<file path="src/rtl/poll_client_if.sv">
// Channel bundle between an event source, the polling arbiter and one poll_client.
// Carries event push/data, the arbiter req/trg pair and the released payload.
interface poll_client_if #(
  parameter int DATA_W = 8
);
  logic              ev_push;
  logic [DATA_W-1:0] ev_data;
  logic              req;
  logic              trg;
  logic              out_valid;
  logic [DATA_W-1:0] out_data;

  modport master (
    output ev_push, ev_data, trg,
    input  req, out_valid, out_data
  );

  modport slave (
    input  ev_push, ev_data, trg,
    output req, out_valid, out_data
  );
endinterface

</file>
<file path="src/rtl/poll_client.sv">
// Requester agent for the round-robin polling arbiter: event FIFO, one pop per trg,
// req while occupied, service-latency watchdog and sticky protocol error flags.
// Ports: clk, rst (async active-low), bus (poll_client_if.slave: ev_push/ev_data in,
// req out, trg in, out_valid/out_data out), pending/full status, clr_err in,
// err_overflow/err_spurious/err_timeout sticky flags out.
module poll_client #(
  parameter int DATA_W  = 8,
  parameter int DEPTH   = 4,
  parameter int TIMEOUT = 12
) (
  input  logic                     clk,
  input  logic                     rst,
  poll_client_if.slave             bus,
  output logic [$clog2(DEPTH):0]   pending,
  output logic                     full,
  input  logic                     clr_err,
  output logic                     err_overflow,
  output logic                     err_spurious,
  output logic                     err_timeout
);

  localparam int AW = $clog2(DEPTH);
  localparam int PW = AW + 1;
  localparam int CW = $clog2(TIMEOUT + 1);

  localparam logic [2:0] S_IDLE  = 3'b001;
  localparam logic [2:0] S_WAIT  = 3'b010;
  localparam logic [2:0] S_STALL = 3'b100;

  logic [DATA_W-1:0] r_mem [DEPTH];
  logic [AW-1:0]     r_wr;
  logic [AW-1:0]     r_rd;
  logic [PW-1:0]     r_cnt;
  logic [CW-1:0]     r_wait;
  logic [2:0]        r_state;
  logic              r_out_valid;
  logic [DATA_W-1:0] r_out_data;
  logic              r_err_ov;
  logic              r_err_sp;
  logic              r_err_to;

  logic          w_req;
  logic          w_full;
  logic          w_pop;
  logic          w_push;
  logic [PW-1:0] w_cnt_nxt;
  logic [CW-1:0] w_wait_nxt;
  logic [2:0]    w_state_nxt;
  logic          w_ov_set;
  logic          w_sp_set;
  logic          w_to_set;

  assign w_req  = (r_cnt != '0);
  assign w_full = (r_cnt == PW'(DEPTH));
  assign w_pop  = bus.trg & w_req;
  // a pop frees the head slot this cycle, so a full FIFO can still accept
  assign w_push = bus.ev_push & (~w_full | w_pop);

  assign w_ov_set = bus.ev_push & w_full & ~w_pop;
  assign w_sp_set = bus.trg & ~w_req;

  always_comb begin
    w_cnt_nxt = r_cnt;
    case ({w_push, w_pop})
      2'b10:   w_cnt_nxt = r_cnt + PW'(1);
      2'b01:   w_cnt_nxt = r_cnt - PW'(1);
      default: w_cnt_nxt = r_cnt;
    endcase
  end

  // IDLE leaves on the same edge the first entry lands, so the watchdog
  // counts every cycle req is high
  always_comb begin
    w_state_nxt = r_state;
    w_wait_nxt  = r_wait;
    w_to_set    = 1'b0;
    unique case (1'b1)
      r_state[0]: begin
        w_wait_nxt = '0;
        if (w_cnt_nxt != '0)
          w_state_nxt = S_WAIT;
      end
      r_state[1]: begin
        if (w_pop) begin
          w_wait_nxt  = '0;
          w_state_nxt = (w_cnt_nxt != '0) ? S_WAIT : S_IDLE;
        end else if (w_req) begin
          w_wait_nxt = r_wait + CW'(1);
          if (r_wait == CW'(TIMEOUT - 1)) begin
            w_to_set    = 1'b1;
            w_state_nxt = S_STALL;
          end
        end
      end
      r_state[2]: begin
        if (w_pop) begin
          w_wait_nxt  = '0;
          w_state_nxt = (w_cnt_nxt != '0) ? S_WAIT : S_IDLE;
        end
      end
      default: begin
        w_wait_nxt  = '0;
        w_state_nxt = S_IDLE;
      end
    endcase
  end

  always_ff @(posedge clk) begin
    if (w_push)
      r_mem[r_wr] <= bus.ev_data;
  end

  always_ff @(posedge clk or negedge rst) begin
    if (!rst) begin
      r_wr        <= '0;
      r_rd        <= '0;
      r_cnt       <= '0;
      r_wait      <= '0;
      r_state     <= S_IDLE;
      r_out_valid <= 1'b0;
      r_out_data  <= '0;
    end else begin
      r_cnt       <= w_cnt_nxt;
      r_wait      <= w_wait_nxt;
      r_state     <= w_state_nxt;
      r_out_valid <= w_pop;
      if (w_push)
        r_wr <= r_wr + AW'(1);
      if (w_pop) begin
        r_rd       <= r_rd + AW'(1);
        r_out_data <= r_mem[r_rd];
      end
    end
  end

  // a new error event wins over a same-cycle clear
  always_ff @(posedge clk or negedge rst) begin
    if (!rst) begin
      r_err_ov <= 1'b0;
      r_err_sp <= 1'b0;
      r_err_to <= 1'b0;
    end else begin
      r_err_ov <= (r_err_ov & ~clr_err) | w_ov_set;
      r_err_sp <= (r_err_sp & ~clr_err) | w_sp_set;
      r_err_to <= (r_err_to & ~clr_err) | w_to_set;
    end
  end

  assign bus.req       = w_req;
  assign bus.out_valid = r_out_valid;
  assign bus.out_data  = r_out_data;
  assign pending       = r_cnt;
  assign full          = w_full;
  assign err_overflow  = r_err_ov;
  assign err_spurious  = r_err_sp;
  assign err_timeout   = r_err_to;

endmodule
</file>
<file path="src/flat_wrapper.sv">
// flat-port wrapper written by rule: the top's interface ports become plain ports
module poll_client_flat 
#(
  parameter int DATA_W  = 8,
  parameter int DEPTH   = 4,
  parameter int TIMEOUT = 12
)
  (clk, rst, pending, full, clr_err, err_overflow, err_spurious, err_timeout, bus_ev_push, bus_ev_data, bus_trg, bus_req, bus_out_valid, bus_out_data);
  poll_client_if #(.DATA_W(DATA_W)) bus_i ();
  input  logic clk;
  input  logic rst;
  output logic [$clog2(DEPTH):0] pending;
  output logic full;
  input  logic clr_err;
  output logic err_overflow;
  output logic err_spurious;
  output logic err_timeout;
  input wire logic [$bits(bus_i.ev_push)-1:0] bus_ev_push;
  input wire logic [$bits(bus_i.ev_data)-1:0] bus_ev_data;
  input wire logic [$bits(bus_i.trg)-1:0] bus_trg;
  output wire logic [$bits(bus_i.req)-1:0] bus_req;
  output wire logic [$bits(bus_i.out_valid)-1:0] bus_out_valid;
  output wire logic [$bits(bus_i.out_data)-1:0] bus_out_data;
  assign bus_i.ev_push = bus_ev_push;
  assign bus_i.ev_data = bus_ev_data;
  assign bus_i.trg = bus_trg;
  assign bus_req = bus_i.req;
  assign bus_out_valid = bus_i.out_valid;
  assign bus_out_data = bus_i.out_data;
  poll_client #(.DATA_W(DATA_W), .DEPTH(DEPTH), .TIMEOUT(TIMEOUT)) u_core (.clk(clk), .rst(rst), .bus(bus_i), .pending(pending), .full(full), .clr_err(clr_err), .err_overflow(err_overflow), .err_spurious(err_spurious), .err_timeout(err_timeout));
endmodule
</file>
<file path="config.mk">
export PLATFORM = asap7
export DESIGN_NAME = poll_client_flat
export DESIGN_NICKNAME = d
export VERILOG_FILES = /design/src/rtl/poll_client_if.sv /design/src/rtl/poll_client.sv /design/src/flat_wrapper.sv
export SDC_FILE = /design/constraint.sdc
export NUM_CORES = 1
export LEC_CHECK = 0
export BUFFER_PORTS_ARGS = -buffer_cell BUFx2_ASAP7_75t_R
export CAP_MARGIN = 20
export CORE_MARGIN = 1
export CORE_UTILIZATION = 40
export CORNER = TC
export DETAILED_ROUTE_END_ITERATION = 12
export SETUP_SLACK_MARGIN = 30.0
export SYNTH_ARGS = -nofsm -noshare
export SYNTH_HDL_FRONTEND = slang
export SYNTH_SLANG_ARGS = --single-unit
</file>
<file path="constraint.sdc">
# times in ps, capacitances in fF
create_clock -name clk -period 300 [get_ports clk]
set_input_delay 0 -clock clk [delete_from_list [all_inputs] [get_ports clk]]
set_output_delay 0 -clock clk [all_outputs]
set_load 5 [all_outputs]
</file>
==> results.md <==
- Hold path depth: 5
- CTS buffer count: 9
- Sequential fraction of the synthesis area: between 40% and 50%
- Final setup vio count: 0
- Routed vias/inst: between 6 and 7
- Max incr delay on CP: a little under 70 ps
- # clock sinks: 58
- Drt drc: 0
- Dpl hpwl: around 520 um
- Die footprint: 150.8 um2
- Area Growth Syn to Fin: 20.24%
- P_leak: 0.03688 uW
- Crit start category: register
- NumNets Final: 420
- Max_cap viols: 0
- Final core occ: about half
- # port buffers: 29
- Core box area: 102.0 um2
- Worst rel slew slack: between 60% and 70%
- Commonest non-fill, non-tap cells in the layout: 80 x BUFx2, 51 x INVx1, 32 x DFFHQNx1, 31 x NAND2x1, 28 x AND3x1
- Post-route antenna net violation count: 0
- Status: finished, final reports clean
- Yosys warnings: 1
- Final setup TNS: 0 ps
- Worst hold path class: input port to register
- Final WL: just under 800 um
- Largest net degree at the start of global routing: 34
- Post-synthesis xor/xnor area fraction: under 10%
- Final Power: 1223 uW
- Hold Path Origin: bus_ev_push
- Worst R2R Start: u_core.pending[2]
- Hold Fails Final Rpt: 0
- Worst Hold Endpoint: u_core.pending[1]
- Layout cell share with drive strength beyond 1: between 30% and 40%
- PwrDens: 24050 mW/mm2
- Worst path bufs/invs: 1
- Skew final: roughly 5.5 ps
- Htree depth: 3
- Reg2reg setup slack: slightly above 40 ps
- Clk buf depth: 2
- Placer Congestion: just over 0.5
- Clock transition at path regs: a little under 30 ps
- Via count: 3071
- Worst Reg-to-Reg Cells: 5
- I/O pin cnt: 30
- Adder-Cell Fraction of Synth Area: 0%
- Critical path arrival: about 310 ps
- WP data required: 349 ps
- Post-synth cell types: 34
- Fin crit period: 259.0 ps
- Num rows: 37
- Max FO, Critical Path: 17
- Simple-gate share of the synthesized area: 18.97%
- Avg Inst Size Synth: 0.1360 um2
- CTS root buffer: BUFx2
- RSZ-0062 raised after global routing: true
- Largest family of logic cells by synthesized area: compound AO/OA/AOI/OAI gates
- Slowest CP cell: DFFASRHQNx1
- Total track usage: approximately 6.6%
- Synthesized area: 42.28 um2
- Flops & latches, synth: 58
- Compound-Gate Fraction of Synth Area: between 20% and 30%
- Vias in the first global route: around 2800
- Overflow after GRT: 0
- Kind of critical path: register to register
- Worst VDD drop: roughly 7300 uV
- Die X-Extent: between 10 and 15 um
- Initial core utilization: approximately two fifths
- Commonest non-fill, non-tap cell in the layout: BUFx2
- Worst-Skew Late Latency: roughly 60 ps
- Reg2Reg Capture Point: u_core.r_mem[1][6]
- Most used DFF post-synth: DFFHQNx1
- Wire length per cell: between 1.5 and 2 um
- Stages on the worst setup path: 5
- TritonCTS clock tree: built
- Die Y-Extent: about 12 um
- Drt pass-1 iters: 3
- Fmax: 3.861 GHz
- First-pass GRT wire length: ~1.3 mm
- Fin. max-slew vios: 0
- Fin crit share: 86.33%
- Starting DRT DRC Count: 93
- Mapped Cells: ~310
- Ant diodes: 0
- CP cell instances: BUFx3 -> OR2x2 -> OA211x2 -> NAND2x2 -> AO21x2
- CP Capture Type: register
- Worst-Margin Slew: approximately 130 ps
- FFs w/ async S/R, synth: 44.83%
- Top Family by Delay on Critical Path: compound AO/OA/AOI/OAI gates
[cell families (layout without fill, tap and decap cells)]
family,after synthesis,in the layout
xor gates and xnor gates,5,5
AOI/OAI and AO/OA,88,89
other,1,26
DFF,58,58
and+or+nand+nor,87,87
buffers and inverters,72,146
[worst max-delay path by stage]
stage,start,end,slack (ps)
floorplan,u_core.pending[2],u_core.r_wait[3],59
global placement,u_core.pending[2],u_core.r_mem[1][2],47
detailed placement,u_core.pending[2],u_core.r_mem[1][5],43
CTS,u_core.pending[0],u_core.r_mem[0][3],38
global route,u_core.pending[0],full,29
finish,u_core.pending[2],u_core.r_mem[1][6],41
[through the flow]
stage          hold slack, ps  setup slack, ps  std cells  cell area (um2)
2_1_floorplan          -26.67            58.74        336            43.38
3_3_place_gp            20.63            46.53        429            46.42
3_5_place_dp            20.62            43.41        429            46.42
4_1_cts                 1.514            37.60        484            50.61
5_1_grt                 2.400            28.87        485            50.84
6_report                5.391            41.02        485            50.84
[state kept, by name, summed over array words and instances (netlist names)]
register,flops
u_core.r_mem,32
u_core.bus.out_data,8
u_core.r_wait,4
u_core.pending,3
u_core.r_state,3
u_core.r_rd,2
u_core.r_wr,2
u_core.bus.out_valid,1
u_core.err_overflow,1
u_core.err_spurious,1
u_core.err_timeout,1
[timing repair]
item,4_1_cts,5_1_grt
hold buffers,40,0
setup buffers,0,0
setup endpoints to repair,0,5
endpoints found under the hold margin,68,0
resized for setup,0,0
[synthesized netlist by cell type, types with 3 or more instances]
cell type	instances	area [um2]
OAI22x1	4	0.5832
BUFx2	8	0.5832
AO221x1	3	0.4374
AND3x1	28	2.449
INVx1	51	2.231
DFFASRHQNx1	26	9.856
NAND2x2	3	0.4374
OA21x2	21	2.143
AOI21x1	3	0.3499
NAND2x1	31	2.712
OA211x2	21	2.449
NOR2x1	3	0.2624
BUFx6f	5	0.7290
AO21x1	19	1.662
BUFx3	5	0.4374
AO21x2	10	1.021
OR3x1	11	0.9623
XNOR2x2	3	0.4811
DFFHQNx1	32	9.331
[metal layers]
layer | up-vias | global-route usage, % | routed length (um)
M7 | - | 0 | 0
M6 | 0 | 0 | 0
M5 | 0 | 3.353 | 32
M4 | 33 | 1.569 | 55
M3 | 150 | 11.55 | 355
M2 | 1681 | 16.04 | 348
M1 | 1207 | - | -
[power by group]
group / internal, uW / switching, uW / leakage, uW
Sequential: 393 / 60.2 / 0.0117
Combinational: 303 / 326 / 0.0238
Clock: 58.9 / 81.0 / 0.00135
Total: 756 / 467 / 0.0369
[area by class of cell]
type / count / area, um2
clock buffer: 13 / 1.123
clock inverter: 2 / 0.1458
fill: 583 / 51.12
inverter: 53 / 2.435
multi-input combinational: 181 / 18.84
sequential: 58 / 19.19
tap: 74 / 2.158
tie: 26 / 1.137
timing repair buffer: 78 / 5.817
[worst register-to-register path, delay by kind of cell (launching register included)]
| family | cells | stage delay (ps) |
|---|---|---|
| compound gates | 2 | 85 |
| buf+inv | 1 | 31 |
| flops | 1 | 67 |
| simple gates | 2 | 64 |
Power figures use the tool's default switching activity.
